<file path="src/rtl/cpu_pkg.sv">
// Shared CPU front-end types: fetch FSM encoding, reset vector and fetch buffer entry.
package cpu_pkg;

  localparam int          XLEN     = 32;
  localparam logic [31:0] RESET_PC = 32'h0040_0000;

  typedef enum logic [1:0] {
    ST_IDLE = 2'd0,  // no request outstanding
    ST_BUSY = 2'd1,  // request outstanding, response will be buffered
    ST_DROP = 2'd2   // request outstanding, response belongs to a squashed path
  } fetch_state_e;

  typedef struct packed {
    logic [XLEN-1:0] pc;
    logic [XLEN-1:0] inst;
  } fetch_entry_t;

endpackage

</file>
<file path="src/rtl/fetch_fifo.sv">
// Small show-ahead FIFO holding fetched {pc, instruction} pairs; head entry is read straight from registers.
module fetch_fifo
  import cpu_pkg::*;
#(
  parameter int DEPTH = 2,
  parameter int CNT_W = $clog2(DEPTH + 1)
) (
  input  logic               clk,
  input  logic               rst,
  input  logic               push,
  input  fetch_entry_t       push_data,
  input  logic               pop,
  input  logic               flush,
  output fetch_entry_t       head_data,
  output logic [CNT_W-1:0]   count
);

  localparam int PTR_W = (DEPTH > 1) ? $clog2(DEPTH) : 1;

  fetch_entry_t        mem_reg [DEPTH];
  logic [PTR_W-1:0]    head_reg;
  logic [PTR_W-1:0]    tail_reg;
  logic [CNT_W-1:0]    count_reg;
  logic                full;
  logic                empty;
  logic                push_en;
  logic                pop_en;

  assign full  = (count_reg == CNT_W'(DEPTH));
  assign empty = (count_reg == '0);

  // Flush dominates; a push into a full buffer is only accepted when the head leaves the same cycle.
  assign push_en = push & ~flush & (~full | pop);
  assign pop_en  = pop & ~flush & ~empty;

  function automatic logic [PTR_W-1:0] ptr_inc(input logic [PTR_W-1:0] p);
    return (p == PTR_W'(DEPTH - 1)) ? '0 : p + 1'b1;
  endfunction

  genvar gi;
  generate
    for (gi = 0; gi < DEPTH; gi++) begin : g_entry
      always_ff @(posedge clk or posedge rst) begin
        if (rst) begin
          mem_reg[gi] <= '0;
        end else if (push_en && (tail_reg == PTR_W'(gi))) begin
          mem_reg[gi] <= push_data;
        end
      end
    end
  endgenerate

  always_ff @(posedge clk or posedge rst) begin
    if (rst) begin
      head_reg  <= '0;
      tail_reg  <= '0;
      count_reg <= '0;
    end else if (flush) begin
      head_reg  <= '0;
      tail_reg  <= '0;
      count_reg <= '0;
    end else begin
      if (push_en) begin
        tail_reg <= ptr_inc(tail_reg);
      end
      if (pop_en) begin
        head_reg <= ptr_inc(head_reg);
      end
      case ({push_en, pop_en})
        2'b10:   count_reg <= count_reg + 1'b1;
        2'b01:   count_reg <= count_reg - 1'b1;
        default: count_reg <= count_reg;
      endcase
    end
  end

  assign head_data = mem_reg[head_reg];
  assign count     = count_reg;

endmodule

</file>
<file path="src/rtl/if_fetch_ctrl.sv">
// Instruction fetch controller: one outstanding imem request, PC hold/advance, redirect squash and a fetch buffer to IF/ID.
module if_fetch_ctrl
  import cpu_pkg::*;
#(
  parameter int          BUF_DEPTH = 2,
  parameter logic [31:0] RESET_PC  = cpu_pkg::RESET_PC
) (
  input  logic        clk,
  input  logic        rst,
  input  logic [31:0] pc_i,
  input  logic [31:0] pc4_i,
  output logic        keep_o,
  output logic [31:0] pc_next_o,
  input  logic        redirect_i,
  input  logic [31:0] redirect_target_i,
  output logic        imem_req_o,
  output logic [31:0] imem_addr_o,
  input  logic        imem_ack_i,
  input  logic [31:0] imem_rdata_i,
  input  logic        id_stall_i,
  output logic        inst_valid_o,
  output logic [31:0] inst_o,
  output logic [31:0] inst_pc_o
);

  localparam int CNT_W = $clog2(BUF_DEPTH + 1);

  fetch_state_e       state_reg;
  fetch_state_e       state_next;
  logic [31:0]        addr_q;
  logic               ack;
  logic               push;
  logic               pop;
  logic               launch;
  logic [CNT_W-1:0]   buf_count;
  logic [CNT_W:0]     count_after;
  fetch_entry_t       push_entry;
  fetch_entry_t       head_entry;

  // Requests only complete while one is actually outstanding, so a late ack after reset is ignored.
  assign ack  = imem_req_o & imem_ack_i;
  assign push = ack & (state_reg == ST_BUSY) & ~redirect_i;
  assign pop  = inst_valid_o & ~id_stall_i;

  assign count_after = ({1'b0, buf_count} + (CNT_W + 1)'(push)) - (CNT_W + 1)'(pop);
  assign launch = ~redirect_i
                & ((state_reg == ST_IDLE) | ack)
                & (count_after < (CNT_W + 1)'(BUF_DEPTH));

  always_ff @(posedge clk or posedge rst) begin
    if (rst) begin
      state_reg <= ST_IDLE;
      addr_q    <= RESET_PC;
    end else begin
      state_reg <= state_next;
      if (launch) begin
        addr_q <= pc_i;
      end
    end
  end

  always_comb begin
    state_next = state_reg;
    case (state_reg)
      ST_IDLE: begin
        if (launch) begin
          state_next = ST_BUSY;
        end
      end
      ST_BUSY: begin
        if (redirect_i) begin
          state_next = ack ? ST_IDLE : ST_DROP;
        end else if (ack) begin
          state_next = launch ? ST_BUSY : ST_IDLE;
        end
      end
      ST_DROP: begin
        // The squashed response is thrown away; a fresh request may go out in the same ack cycle.
        if (ack) begin
          state_next = launch ? ST_BUSY : ST_IDLE;
        end
      end
      default: state_next = ST_IDLE;
    endcase
  end

  always_comb begin
    imem_req_o  = (state_reg != ST_IDLE);
    imem_addr_o = addr_q;
    keep_o      = ~(launch | redirect_i);
    pc_next_o   = redirect_i ? redirect_target_i : pc4_i;
  end

  assign push_entry.pc   = addr_q;
  assign push_entry.inst = imem_rdata_i;

  fetch_fifo #(
    .DEPTH (BUF_DEPTH),
    .CNT_W (CNT_W)
  ) u_fetch_fifo (
    .clk       (clk),
    .rst       (rst),
    .push      (push),
    .push_data (push_entry),
    .pop       (pop),
    .flush     (redirect_i),
    .head_data (head_entry),
    .count     (buf_count)
  );

  assign inst_valid_o = (buf_count != '0);
  assign inst_o       = head_entry.inst;
  assign inst_pc_o    = head_entry.pc;

endmodule

</file>
<file path="config.mk">
export PLATFORM = ihp-sg13g2
export DESIGN_NAME = if_fetch_ctrl
export DESIGN_NICKNAME = d
export VERILOG_FILES = /design/src/rtl/cpu_pkg.sv /design/src/rtl/fetch_fifo.sv /design/src/rtl/if_fetch_ctrl.sv
export SDC_FILE = /design/constraint.sdc
export NUM_CORES = 1
export LEC_CHECK = 0
export BUFFER_PORTS_ARGS = -buffer_cell sg13g2_buf_2
export CELL_PAD_IN_SITES_DETAIL_PLACEMENT = 1
export CELL_PAD_IN_SITES_GLOBAL_PLACEMENT = 2
export CORE_MARGIN = 20
export CORE_UTILIZATION = 35
export CTS_CLUSTER_DIAMETER = 150
export DETAILED_ROUTE_END_ITERATION = 16
export PLACE_DENSITY = 0.75
export SETUP_SLACK_MARGIN = 0.5
export SLEW_MARGIN = 10
export SYNTH_ARGS = -nofsm -noshare
export SYNTH_HDL_FRONTEND = slang
export SYNTH_HIERARCHICAL = 1
export SYNTH_SLANG_ARGS = --single-unit
</file>
<file path="constraint.sdc">
create_clock -name clk -period 3 [get_ports clk]
set_input_delay 0.3 -clock clk [delete_from_list [all_inputs] [get_ports clk]]
set_output_delay 0.3 -clock clk [all_outputs]
set_load 0.03 [all_outputs]
</file>
==> results of run 1 <==
==> cell usage after synthesis, types with 3 or more instances <==
| cell type | count |
|---|---|
| sg13g2_a21oi_1 | 6 |
| sg13g2_buf_1 | 10 |
| sg13g2_buf_16 | 5 |
| sg13g2_buf_4 | 3 |
| sg13g2_buf_8 | 13 |
| sg13g2_dfrbpq_1 | 166 |
| sg13g2_inv_1 | 8 |
| sg13g2_mux2_1 | 252 |
| sg13g2_mux2_2 | 4 |
| sg13g2_nand2b_1 | 4 |
| sg13g2_nor2_1 | 4 |
| sg13g2_nor3_2 | 3 |
| sg13g2_o21ai_1 | 5 |
==> worst max-delay path, delay by kind of cell (launching register included) <==
family	cells	cell delay, ps
flip-flops	1	190
buffers and inverters	3	570
AO/OA/AOI/OAI	2	550
AND/OR/NAND/NOR	2	130
==> power by group <==
part / switching, mW / internal, mW
sequential: 0.205 / 3.70
combinational: 0.764 / 0.690
clock: 0.721 / 1.59
total: 1.69 / 5.97
==> logic make-up (layout without fill, tap and decap cells) <==
family / Yosys count / in the layout / share of synthesized area
mux: 256 / 256 / 0.3347
flops: 166 / 166 / 0.5851
buf+inv: 40 / 395 / 0.05052
xor+xnor: 2 / 2 / 0.002089
simple gates: 22 / 22 / 0.01645
compound gates: 15 / 15 / 0.01110
==> per-layer routing <==
metal / global-route usage / wire (µm)
Metal2: 0.1666 / 16050
Metal3: 0.1262 / 15520
Metal4: 0 / 57
Metal5: 0 / 0
==> final timing paths <==
path,cells past startpoint,end,start,slack [ps]
max,7,keep_o,u_fetch_fifo/count[0],890
min,2,state_reg[1],imem_ack_i,60
max reg2reg,7,imem_addr_o[28],u_fetch_fifo/count[0],1130
min reg2reg,1,u_fetch_fifo/mem_reg[112],u_fetch_fifo/mem_reg[112],310
max in group asynchronous,5,u_fetch_fifo/head_reg,rst,1980
min in group asynchronous,2,u_fetch_fifo/mem_reg[59],rst,190
==> stage by stage <==
stage / utilization / instance area, µm² / hold WS [ps]
floorplan: - / 13900 / 297.5
global placement: 0.4132 / 16140 / 307.8
detailed placement: 0.4132 / 16140 / 309.2
CTS: 0.4526 / 17680 / 44.79
global route: 0.4526 / 17680 / 37.82
finish: 0.4526 / 17680 / 60.82
==> cell type report <==
cell class,count,area (µm²),area share
clock inverter,6,32.66,0.001847
timing repair buffer,332,2899,0.1640
sequential,166,8132,0.4600
multi-input combinational,295,5064,0.2865
inverter,8,45.36,0.002566
clock buffer,49,1504,0.08509
==> metrics.txt, run 1 <==
# TYPE chip_impl_metric gauge
chip_impl_info{name="run_status",value="complete, but fails checks"} 1
chip_impl_info{name="violations",value="max-fanout violations"} 1
chip_impl_info{name="worstPathCellList",value="buf_1 > nor2_1 > a21o_1 > a221oi_1 > buf_2 > nor2_1 > buf_2"} 1
chip_impl_info{name="cts_tree",value="built"} 1
chip_impl_metric{name="start_util",unit=""} 0.3558
chip_impl_metric{name="slew_headroom",unit=""} 0.7960
chip_impl_metric{name="die_w",unit="µm"} 239.3
chip_impl_metric{name="diodes_inserted",unit=""} 0
chip_impl_info{name="synth_top_area_cell",value="sg13g2_dfrbpq_1"} 1
chip_impl_metric{name="post-route-period-util",unit=""} 0.7047
chip_impl_metric{name="rows",unit=""} 52
chip_impl_metric{name="worst_path_largest_cell_delay",unit="ps"} 430
chip_impl_metric{name="core_area",unit="mm²"} 0.03906
chip_impl_metric{name="grt_overflow_total",unit=""} 0
chip_impl_metric{name="synthesis.area_per_instance",unit="µm²"} 27.74
chip_impl_metric{name="routed-via-count",unit=""} 5031
chip_impl_metric{name="grt_first_pass_wirelength",unit="mm"} 46.58
chip_impl_metric{name="fillerInstances",unit=""} 2445
chip_impl_metric{name="cts-root-to-sink-buffers",unit=""} 3
chip_impl_metric{name="worst_ep_required_time",unit="ps"} 2700
chip_impl_info{name="critPathLaunchType",value="register"} 1
chip_impl_info{name="mostFrequentLayoutCell",value="sg13g2_buf_2"} 1
chip_impl_metric{name="routed_wirelength",unit="mm"} 31.63
chip_impl_metric{name="syn_nets",unit=""} 634
chip_impl_metric{name="pin_count",unit=""} 264
chip_impl_metric{name="post-place-cells",unit=""} 801
chip_impl_info{name="most_instantiated_flip_flop_cell_in_the_synthesis_netlist",value="sg13g2_dfrbpq_1"} 1
chip_impl_metric{name="detailedPlacementHpwl",unit="mm"} 25.77
chip_impl_metric{name="crit_path_max_fanout",unit=""} 8
chip_impl_info{name="slowest_stage",value="sg13g2_a221oi_1"} 1
chip_impl_metric{name="nWellTaps",unit=""} 0
chip_impl_info{name="cts.root.buffer_cell",value="sg13g2_buf_8"} 1
chip_impl_metric{name="detail_route.vias_per_cell",unit=""} 5.877
chip_impl_metric{name="cts.hold.buffers_added",unit=""} 0
chip_impl_metric{name="post_drt_wl_per_cell",unit="µm"} 36.95
chip_impl_metric{name="report.final.hold_viol_count",unit=""} 0
chip_impl_info{name="layout_common_cells",value="266 x sg13g2_buf_2, 252 x sg13g2_mux2_1, 166 x sg13g2_dfrbpq_1, 65 x sg13g2_buf_1, 33 x sg13g2_buf_8"} 1
chip_impl_metric{name="fmaxAchievable",unit="GHz"} 0.4730
chip_impl_metric{name="insertion_delay",unit="ps"} 380
chip_impl_metric{name="yosys.area.top_type_share",unit=""} 0.5851
chip_impl_metric{name="drtAntennaViolNets",unit=""} 0
chip_impl_metric{name="fin_setup_tns",unit="ps"} 0
chip_impl_metric{name="remaining_drc_errors",unit=""} 0
chip_impl_metric{name="drv_fanout",unit=""} 1
chip_impl_metric{name="power.leakage",unit="nW"} 1408
chip_impl_metric{name="clock_sinks",unit=""} 166
chip_impl_metric{name="clock_skew",unit="ps"} 16.79
chip_impl_metric{name="finalWeightedCongestion",unit=""} 0.6619
chip_impl_metric{name="maxCapViolCount",unit=""} 0
chip_impl_metric{name="total_power",unit="mW"} 7.664
chip_impl_metric{name="area.growth.synth_to_final",unit="%"} 27.19
chip_impl_metric{name="yosysWarningCount",unit=""} 4
chip_impl_metric{name="tritoncts.num_buffers",unit=""} 49
chip_impl_metric{name="die_area",unit="mm²"} 0.05725
chip_impl_metric{name="track_usage",unit=""} 0.07222
chip_impl_metric{name="finalCriticalPeriod",unit="ps"} 2114
chip_impl_metric{name="post-cts-setup-buffers",unit=""} 0
chip_impl_metric{name="final_nets",unit=""} 985
chip_impl_metric{name="final.setup.worst_slack",unit="ps"} 886.0
chip_impl_metric{name="setup-violations-final",unit=""} 0
chip_impl_metric{name="measured_slew_at_the_worst_slew_check_pin",unit="ps"} 511.5
chip_impl_metric{name="maximum_number_of_pins_on_one_net_before_global_route_repair",unit=""} 17
chip_impl_info{name="path_class",value="register to output port"} 1
chip_impl_metric{name="synth_seq_area_share",unit=""} 0.5851
chip_impl_metric{name="critical_path_arrival",unit="ps"} 1810
chip_impl_metric{name="synth.cell_area",unit="mm²"} 0.01390
chip_impl_metric{name="drt_first_pass_iters",unit=""} 4
chip_impl_info{name="rsz0062_at_grt",value="false"} 1
chip_impl_metric{name="antenna_found_initial",unit=""} 0
chip_impl_metric{name="power_density",unit="mW/mm²"} 433.5
chip_impl_info{name="hold_path_class",value="input pin to register"} 1
chip_impl_metric{name="first_iter_violations",unit=""} 150
chip_impl_metric{name="distinct_cells_synth",unit=""} 26
chip_impl_metric{name="worst_setup_hold_path_clk_slew",unit="ps"} 30
chip_impl_metric{name="first_global_vias",unit=""} 5904
chip_impl_metric{name="detailedPlace.worstSlack",unit="ps"} 1055
chip_impl_metric{name="port-buffer-count",unit=""} 263
chip_impl_metric{name="synthCells",unit=""} 501
chip_impl_metric{name="final_max_slew_viol_count",unit=""} 0
chip_impl_metric{name="floorplan.die.height",unit="µm"} 239.3
chip_impl_metric{name="cts_resized",unit=""} 0
chip_impl_metric{name="layout-drive-gt1-share",unit=""} 0.3808
chip_impl_metric{name="vdd.ir_drop.worst",unit="mV"} 4.240
chip_impl_metric{name="postSynthRegisterBits",unit=""} 166
chip_impl_metric{name="htree_num_levels",unit=""} 5
chip_impl_metric{name="post_route_non_filler_standard_cell_count",unit=""} 856
chip_impl_info{name="endpoint_kind",value="output port"} 1
chip_impl_info{name="synth.top_cells.by_area",value="sg13g2_dfrbpq_1 59%, sg13g2_mux2_1 33%, sg13g2_buf_8 2.2%"} 1
chip_impl_metric{name="largest_register_ff_count",unit=""} 128
Power figures use the tool's default switching activity.
==> inputs of run 2 (changes only) <==
==> constraint.sdc (replaced) <==
create_clock -name clk -period 2.1 [get_ports clk]
set_input_delay 0.21 -clock clk [delete_from_list [all_inputs] [get_ports clk]]
set_output_delay 0.21 -clock clk [all_outputs]
set_load 0.03 [all_outputs]
==> metrics.txt, run 2 (synthesized netlist as in run 1, its figures left out) <==
# TYPE chip_impl_metric gauge
chip_impl_info{name="cts_tree",value="built"} 1
chip_impl_metric{name="routed_wirelength",unit="mm"} 32.04
chip_impl_metric{name="grt_overflow_total",unit=""} 0
chip_impl_metric{name="post-route-period-util",unit=""} 0.7285
chip_impl_metric{name="area.growth.synth_to_final",unit="%"} 29.67
chip_impl_info{name="worst_setup_path_endpoint",value="keep_o"} 1
chip_impl_metric{name="first_iter_violations",unit=""} 130
chip_impl_metric{name="worst_path_largest_cell_delay",unit="ps"} 200
chip_impl_metric{name="netSwitchingFraction",unit=""} 0.2199
chip_impl_metric{name="detail_route.vias_per_cell",unit=""} 5.778
chip_impl_info{name="slowest_stage",value="sg13g2_dfrbpq_2"} 1
chip_impl_metric{name="core_area",unit="mm²"} 0.03906
chip_impl_metric{name="layout-drive-gt1-share",unit=""} 0.4032
chip_impl_info{name="critPathLaunchType",value="register"} 1
chip_impl_metric{name="drtAntennaViolNets",unit=""} 0
chip_impl_metric{name="maximum_number_of_pins_on_one_net_before_global_route_repair",unit=""} 17
chip_impl_metric{name="final.setup.worst_slack",unit="ps"} 570.2
chip_impl_metric{name="post_drt_wl_per_cell",unit="µm"} 36.29
chip_impl_info{name="path_class",value="register to output port"} 1
chip_impl_metric{name="clock_skew",unit="ps"} 4.732
chip_impl_metric{name="power.switching",unit="mW"} 2.410
chip_impl_info{name="violations",value="max-fanout violations"} 1
chip_impl_metric{name="pin_count",unit=""} 264
chip_impl_metric{name="final_max_slew_viol_count",unit=""} 0
chip_impl_metric{name="combinationalPowerShare",unit=""} 0.191
chip_impl_metric{name="drt_first_pass_iters",unit=""} 4
chip_impl_metric{name="vdd.ir_drop.worst",unit="mV"} 7.231
chip_impl_metric{name="remaining_drc_errors",unit=""} 0
chip_impl_info{name="rsz0062_at_grt",value="true"} 1
chip_impl_metric{name="track_usage",unit=""} 0.07424
chip_impl_metric{name="setup-violations-final",unit=""} 0
chip_impl_metric{name="reg2reg_depth",unit=""} 8
chip_impl_metric{name="total_power",unit="mW"} 10.96
chip_impl_metric{name="detailedPlace.worstSlack",unit="ps"} 306.2
chip_impl_info{name="r2r_start",value="u_fetch_fifo/count[0]"} 1
chip_impl_metric{name="nWellTaps",unit=""} 0
chip_impl_metric{name="detailedPlacementHpwl",unit="mm"} 25.63
chip_impl_info{name="setup.worst_path.start",value="u_fetch_fifo/count[0]"} 1
chip_impl_metric{name="cts-root-to-sink-buffers",unit=""} 3
chip_impl_metric{name="grt_first_pass_wirelength",unit="mm"} 48.10
chip_impl_metric{name="finish.utilization",unit=""} 0.4614
chip_impl_metric{name="p_int",unit="mW"} 8.547
chip_impl_metric{name="hold_crit_depth",unit=""} 2
chip_impl_info{name="worstPathCellList",value="buf_4 > and2_1 > a21o_1 > a221oi_1 > buf_2 > nor2_1 > buf_4"} 1
chip_impl_metric{name="final_nets",unit=""} 1012
chip_impl_metric{name="critical_path_arrival",unit="ps"} 1320
chip_impl_metric{name="diodes_inserted",unit=""} 0
chip_impl_metric{name="final_design_area_no_fill",unit="mm²"} 0.01802
chip_impl_metric{name="finalCriticalPeriod",unit="ps"} 1530
chip_impl_metric{name="clock_power_share",unit=""} 0.301
chip_impl_metric{name="maxCapViolCount",unit=""} 0
chip_impl_metric{name="measured_slew_at_the_worst_slew_check_pin",unit="ps"} 304.7
chip_impl_metric{name="seq_power_share",unit=""} 0.509
chip_impl_metric{name="largest_register_ff_count",unit=""} 128
chip_impl_metric{name="power_density",unit="mW/mm²"} 608.0
chip_impl_info{name="cts.root.buffer_cell",value="sg13g2_buf_8"} 1
chip_impl_metric{name="crit_path_max_fanout",unit=""} 7
chip_impl_metric{name="report.final.hold_viol_count",unit=""} 0
chip_impl_metric{name="slew_headroom",unit=""} 0.8785
chip_impl_metric{name="die_w",unit="µm"} 239.3
chip_impl_metric{name="finalWeightedCongestion",unit=""} 0.6555
chip_impl_metric{name="dpl_cell_area",unit="mm²"} 0.01622
chip_impl_metric{name="fillerInstances",unit=""} 2428
chip_impl_metric{name="tritoncts.num_buffers",unit=""} 49
chip_impl_metric{name="port-buffer-count",unit=""} 263
chip_impl_metric{name="die_area",unit="mm²"} 0.05725
chip_impl_metric{name="insertion_delay",unit="ps"} 370
chip_impl_metric{name="clock_sinks",unit=""} 166
chip_impl_metric{name="power.leakage",unit="nW"} 1391
chip_impl_metric{name="first_global_vias",unit=""} 6168
chip_impl_metric{name="routed-via-count",unit=""} 5102
chip_impl_info{name="run_status",value="complete, but fails checks"} 1
chip_impl_metric{name="rows",unit=""} 52
chip_impl_metric{name="antenna_found_initial",unit=""} 0
chip_impl_info{name="timing.critical_path.mode_cell",value="sg13g2_buf_4"} 1
chip_impl_metric{name="reg2reg_slack",unit="ps"} 610
chip_impl_metric{name="worst_setup_hold_path_clk_slew",unit="ps"} 30
chip_impl_metric{name="htree_num_levels",unit=""} 5
chip_impl_metric{name="drv_fanout",unit=""} 1
chip_impl_metric{name="fin_setup_tns",unit="ps"} 0
chip_impl_info{name="mostFrequentLayoutCell",value="sg13g2_buf_2"} 1
chip_impl_metric{name="floorplan.die.height",unit="µm"} 239.3
chip_impl_metric{name="fmaxAchievable",unit="GHz"} 0.6537
chip_impl_metric{name="worst_ep_required_time",unit="ps"} 1890
chip_impl_info{name="reg2reg_to",value="imem_addr_o[28]"} 1
chip_impl_info{name="hold_path_class",value="input pin to register"} 1
chip_impl_info{name="endpoint_kind",value="output port"} 1
chip_impl_info{name="layout_common_cells",value="285 x sg13g2_buf_2, 252 x sg13g2_mux2_1, 163 x sg13g2_dfrbpq_1, 62 x sg13g2_buf_1, 35 x sg13g2_buf_8"} 1
chip_impl_metric{name="start_util",unit=""} 0.3558
-- run 2: power groups by stage --
| stage | Clock (mW) | Combinational [mW] | Sequential [mW] |
|---|---|---|---|
| after floorplan | 0 | 1.30 | 5.59 |
| after global placement | 0 | 2.08 | 5.58 |
| after detailed placement | 0 | 2.11 | 5.61 |
| after CTS | 3.33 | 2.13 | 5.58 |
| after global routing | 3.49 | 2.25 | 5.65 |
| final | 3.29 | 2.09 | 5.57 |
-- run 2: timing repair --
item | in CTS | in global routing
gates resized for setup | 16 | 14
hold endpoints to repair | 1 | 3
setup endpoints to repair | 159 | 155
setup buffers | 4 | 10
hold buffers | 1 | 3
pin swaps | 4 | 4
-- run 2: stage by stage --
stage	hold WS, ps	cells
detailed placement	309.4	810
global placement	308.3	810
global route	0.8189	883
floorplan	262.7	501
CTS	3.780	870
finish	31.92	883
-- run 2: worst min path at each step --
stage                                          from                   endpoint
after floorplan                          imem_ack_i               state_reg[1]
after global placement    u_fetch_fifo/mem_reg[118]  u_fetch_fifo/mem_reg[118]
after detailed placement            imem_addr_o[22]            imem_addr_o[22]
after CTS                                  pc_i[26]            imem_addr_o[26]
after global routing                       pc_i[16]            imem_addr_o[16]
final                                      pc_i[21]            imem_addr_o[21]
-- run 2: per-layer routing --
layer / vias up / GRT usage / wire length [µm]
Metal2: 2382 / 0.1676 / 16020
Metal3: 16 / 0.1325 / 15920
Metal4: 0 / 0.0001511 / 107
Metal5: - / 0 / 0
Metal1: 2704 / - / -
-- run 2: critical path: cells and delay by family (launching register included) --
family                 cells  cell delay, ps
flip-flops                 1             200
buffers and inverters      3             340
AND/OR/NAND/NOR            2             130
AO/OA/AOI/OAI              2             290
-- run 2: final cells by class --
type                            instances  area, µm²  share of cell area
Clock inverter                          6      32.66            0.001812
Inverter                                8      45.36            0.002517
Multi-Input combinational cell        295       5068              0.2812
Timing Repair Buffer                  359       3235              0.1795
Clock buffer                           49       1504             0.08346
Sequential cell                       166       8138              0.4515
==> inputs of run 3 (changes only) <==
--- a/config.mk
+++ b/config.mk
@@ -9,10 +9,10 @@
 export CELL_PAD_IN_SITES_DETAIL_PLACEMENT = 1
 export CELL_PAD_IN_SITES_GLOBAL_PLACEMENT = 2
 export CORE_MARGIN = 20
-export CORE_UTILIZATION = 35
+export CORE_UTILIZATION = 33
 export CTS_CLUSTER_DIAMETER = 150
 export DETAILED_ROUTE_END_ITERATION = 16
-export PLACE_DENSITY = 0.75
+export PLACE_DENSITY = 0.74
 export SETUP_SLACK_MARGIN = 0.5
 export SLEW_MARGIN = 10
 export SYNTH_ARGS = -nofsm -noshare
==> constraint.sdc (replaced) <==
create_clock -name clk -period 1.3 [get_ports clk]
set_input_delay 0.13 -clock clk [delete_from_list [all_inputs] [get_ports clk]]
set_output_delay 0.13 -clock clk [all_outputs]
set_load 0.03 [all_outputs]
==> metrics.txt, run 3 (synthesized netlist as in run 1, its figures left out) <==
# TYPE chip_impl_metric gauge
chip_impl_info{name="critPathLaunchType",value="register"} 1
chip_impl_metric{name="measured_slew_at_the_worst_slew_check_pin",unit="ps"} 255.2
chip_impl_info{name="hold_path_class",value="input pin to register"} 1
chip_impl_metric{name="slew_headroom",unit=""} 0.8982
chip_impl_metric{name="cts-root-to-sink-buffers",unit=""} 3
chip_impl_info{name="cts_tree",value="built"} 1
chip_impl_metric{name="die_w",unit="µm"} 245.2
chip_impl_metric{name="post_drt_wl_per_cell",unit="µm"} 36.74
chip_impl_metric{name="first_global_vias",unit=""} 6512
chip_impl_metric{name="crit_path_max_fanout",unit=""} 2
chip_impl_metric{name="power.leakage",unit="nW"} 1336
chip_impl_metric{name="wl_metal4",unit="µm"} 306
chip_impl_metric{name="maxCapViolCount",unit=""} 0
chip_impl_metric{name="grt_first_pass_wirelength",unit="mm"} 53.74
chip_impl_info{name="path_class",value="register to register"} 1
chip_impl_metric{name="diodes_inserted",unit=""} 0
chip_impl_metric{name="remaining_drc_errors",unit=""} 0
chip_impl_metric{name="final.setup.worst_slack",unit="ps"} -379.6
chip_impl_metric{name="routed_wirelength",unit="mm"} 38.28
chip_impl_metric{name="pin_count",unit=""} 264
chip_impl_info{name="setup.worst_path.start",value="state_reg[1]"} 1
chip_impl_metric{name="reg2reg_slack",unit="ps"} -380
chip_impl_info{name="mostFrequentLayoutCell",value="sg13g2_mux2_1"} 1
chip_impl_metric{name="worst_path_largest_cell_delay",unit="ps"} 180
chip_impl_metric{name="floorplan.die.height",unit="µm"} 245.2
chip_impl_metric{name="htree_num_levels",unit=""} 5
chip_impl_metric{name="setup-violations-final",unit=""} 157
chip_impl_metric{name="drt_first_pass_iters",unit=""} 4
chip_impl_metric{name="rows",unit=""} 53
chip_impl_metric{name="largest_register_ff_count",unit=""} 128
chip_impl_metric{name="maximum_number_of_pins_on_one_net_before_global_route_repair",unit=""} 17
chip_impl_metric{name="area.growth.synth_to_final",unit="%"} 63.29
chip_impl_metric{name="fmaxAchievable",unit="GHz"} 0.5954
chip_impl_metric{name="insertion_delay",unit="ps"} 370
chip_impl_metric{name="post-route-period-util",unit=""} 1.292
chip_impl_info{name="cts.root.buffer_cell",value="sg13g2_buf_8"} 1
chip_impl_metric{name="port-buffer-count",unit=""} 263
chip_impl_metric{name="nWellTaps",unit=""} 0
chip_impl_metric{name="worst_ep_required_time",unit="ps"} 1530
chip_impl_info{name="layout_common_cells",value="230 x sg13g2_mux2_1, 175 x sg13g2_buf_2, 133 x sg13g2_buf_8, 131 x sg13g2_dfrbpq_1, 106 x sg13g2_buf_1"} 1
chip_impl_info{name="timing.critical_path.mode_cell",value="sg13g2_buf_1"} 1
chip_impl_info{name="slowest_stage",value="sg13g2_dfrbpq_2"} 1
chip_impl_metric{name="finalCriticalPeriod",unit="ps"} 1680
chip_impl_info{name="worstPathCellList",value="nand2b_2 > buf_2 > buf_2 > buf_2 > buf_2 > buf_1 > buf_2 > buf_1 > buf_1 > buf_1 > buf_1 > buf_1 > buf_1 > buf_1 > buf_1 > buf_1 > or3_1 > o21ai_1"} 1
chip_impl_metric{name="detailedPlacementHpwl",unit="mm"} 26.91
chip_impl_metric{name="metal3WireLength",unit="mm"} 18.04
chip_impl_metric{name="clock_sinks",unit=""} 166
chip_impl_info{name="rsz0062_at_grt",value="true"} 1
chip_impl_metric{name="grt_overflow_total",unit=""} 0
chip_impl_metric{name="worst_setup_hold_path_clk_slew",unit="ps"} 30
chip_impl_metric{name="start_util",unit=""} 0.3385
chip_impl_metric{name="track_usage",unit=""} 0.07973
chip_impl_metric{name="reg2reg_depth",unit=""} 18
chip_impl_metric{name="die_area",unit="mm²"} 0.06013
chip_impl_metric{name="core_area",unit="mm²"} 0.04106
chip_impl_metric{name="final_nets",unit=""} 1171
chip_impl_metric{name="report.final.hold_viol_count",unit=""} 0
chip_impl_metric{name="total_power",unit="mW"} 19.44
chip_impl_metric{name="vdd.ir_drop.worst",unit="mV"} 8.424
chip_impl_metric{name="detail_route.vias_per_cell",unit=""} 5.611
chip_impl_metric{name="wirelength_metal2",unit="mm"} 19.93
chip_impl_metric{name="critical_path_arrival",unit="ps"} 1910
chip_impl_metric{name="final_max_slew_viol_count",unit=""} 0
chip_impl_metric{name="layout-drive-gt1-share",unit=""} 0.4501
chip_impl_metric{name="drv_fanout",unit=""} 1
chip_impl_metric{name="tritoncts.num_buffers",unit=""} 49
chip_impl_metric{name="clock_skew",unit="ps"} 10.14
chip_impl_metric{name="hold_crit_depth",unit=""} 4
chip_impl_info{name="reg2reg_to",value="state_reg[0]"} 1
chip_impl_info{name="endpoint_kind",value="register"} 1
chip_impl_info{name="hp-start",value="redirect_i"} 1
chip_impl_info{name="r2r_start",value="state_reg[1]"} 1
chip_impl_metric{name="finalWeightedCongestion",unit=""} 0.6641
chip_impl_metric{name="power_density",unit="mW/mm²"} 856.4
chip_impl_info{name="min_delay_worst_endpoint",value="state_reg[1]"} 1
chip_impl_metric{name="drtAntennaViolNets",unit=""} 0
chip_impl_info{name="violations",value="max-fanout violations, negative setup slack"} 1
chip_impl_metric{name="routed-via-count",unit=""} 5847
chip_impl_metric{name="first_iter_violations",unit=""} 240
chip_impl_metric{name="antenna_found_initial",unit=""} 0
chip_impl_info{name="run_status",value="complete, but fails checks"} 1
chip_impl_metric{name="hold_slack",unit="ps"} 33.77
## run 3: metal layers
metal   GRT usage  share of wire
Metal5          0              0
Metal2     0.1830           0.52
Metal4   0.001370         0.0080
Metal3     0.1389           0.47
## run 3: what timing repair did
action | CTS | global route
hold buffers | 65 | 0
pin swaps | 6 | 8
endpoints found under the setup margin | 290 | 296
setup buffers | 45 | 57
endpoints found under the hold margin | 98 | 0
resized for setup | 175 | 191
## run 3: through the flow
| stage | TNS, ps | cell area (µm²) | utilization | setup slack, ps | std cells |
|---|---|---|---|---|---|
| detailed placement | -3289 | 16580 | 0.4037 | -71.80 | 820 |
| floorplan | -557.7 | 14230 | - | -12.22 | 501 |
| CTS | -4384 | 20870 | 0.5082 | -158.1 | 985 |
| global placement | -351.9 | 16580 | 0.4037 | -11.73 | 820 |
| finish | -18470 | 22690 | 0.5527 | -379.6 | 1042 |
| global route | -26420 | 22690 | 0.5527 | -419.0 | 1042 |
## run 3: worst max-delay path, delay by kind of cell, from the launching register on
family	cells	cell delay, ps
buffers and inverters	15	1060
AO/OA/AOI/OAI	1	50
flip-flops	1	180
AND/OR/NAND/NOR	2	250
## run 3: power breakdown
part / switching, mW / internal (mW)
Combinational: 2.09 / 2.88
Clock: 1.73 / 3.66
Sequential: 0.498 / 8.57
Total: 4.32 / 15.1
## run 3: how the worst max path moves through the flow
| stage | to | slack [ps] |
|---|---|---|
| 2_1_floorplan | u_fetch_fifo/mem_reg[100] | -10 |
| 3_3_place_gp | imem_addr_o[8] | -10 |
| 3_5_place_dp | u_fetch_fifo/mem_reg[31] | -70 |
| 4_1_cts | state_reg[0] | -160 |
| 5_1_grt | state_reg[0] | -420 |
| 6_report | state_reg[0] | -380 |
## run 3: final cells by class
type,count,area (µm²)
sequential,166,8196
timing repair buffer,518,7778
multi-input combinational,295,5120
inverter,8,63.50
clock inverter,6,32.66
clock buffer,49,1504
fill,2325,18370
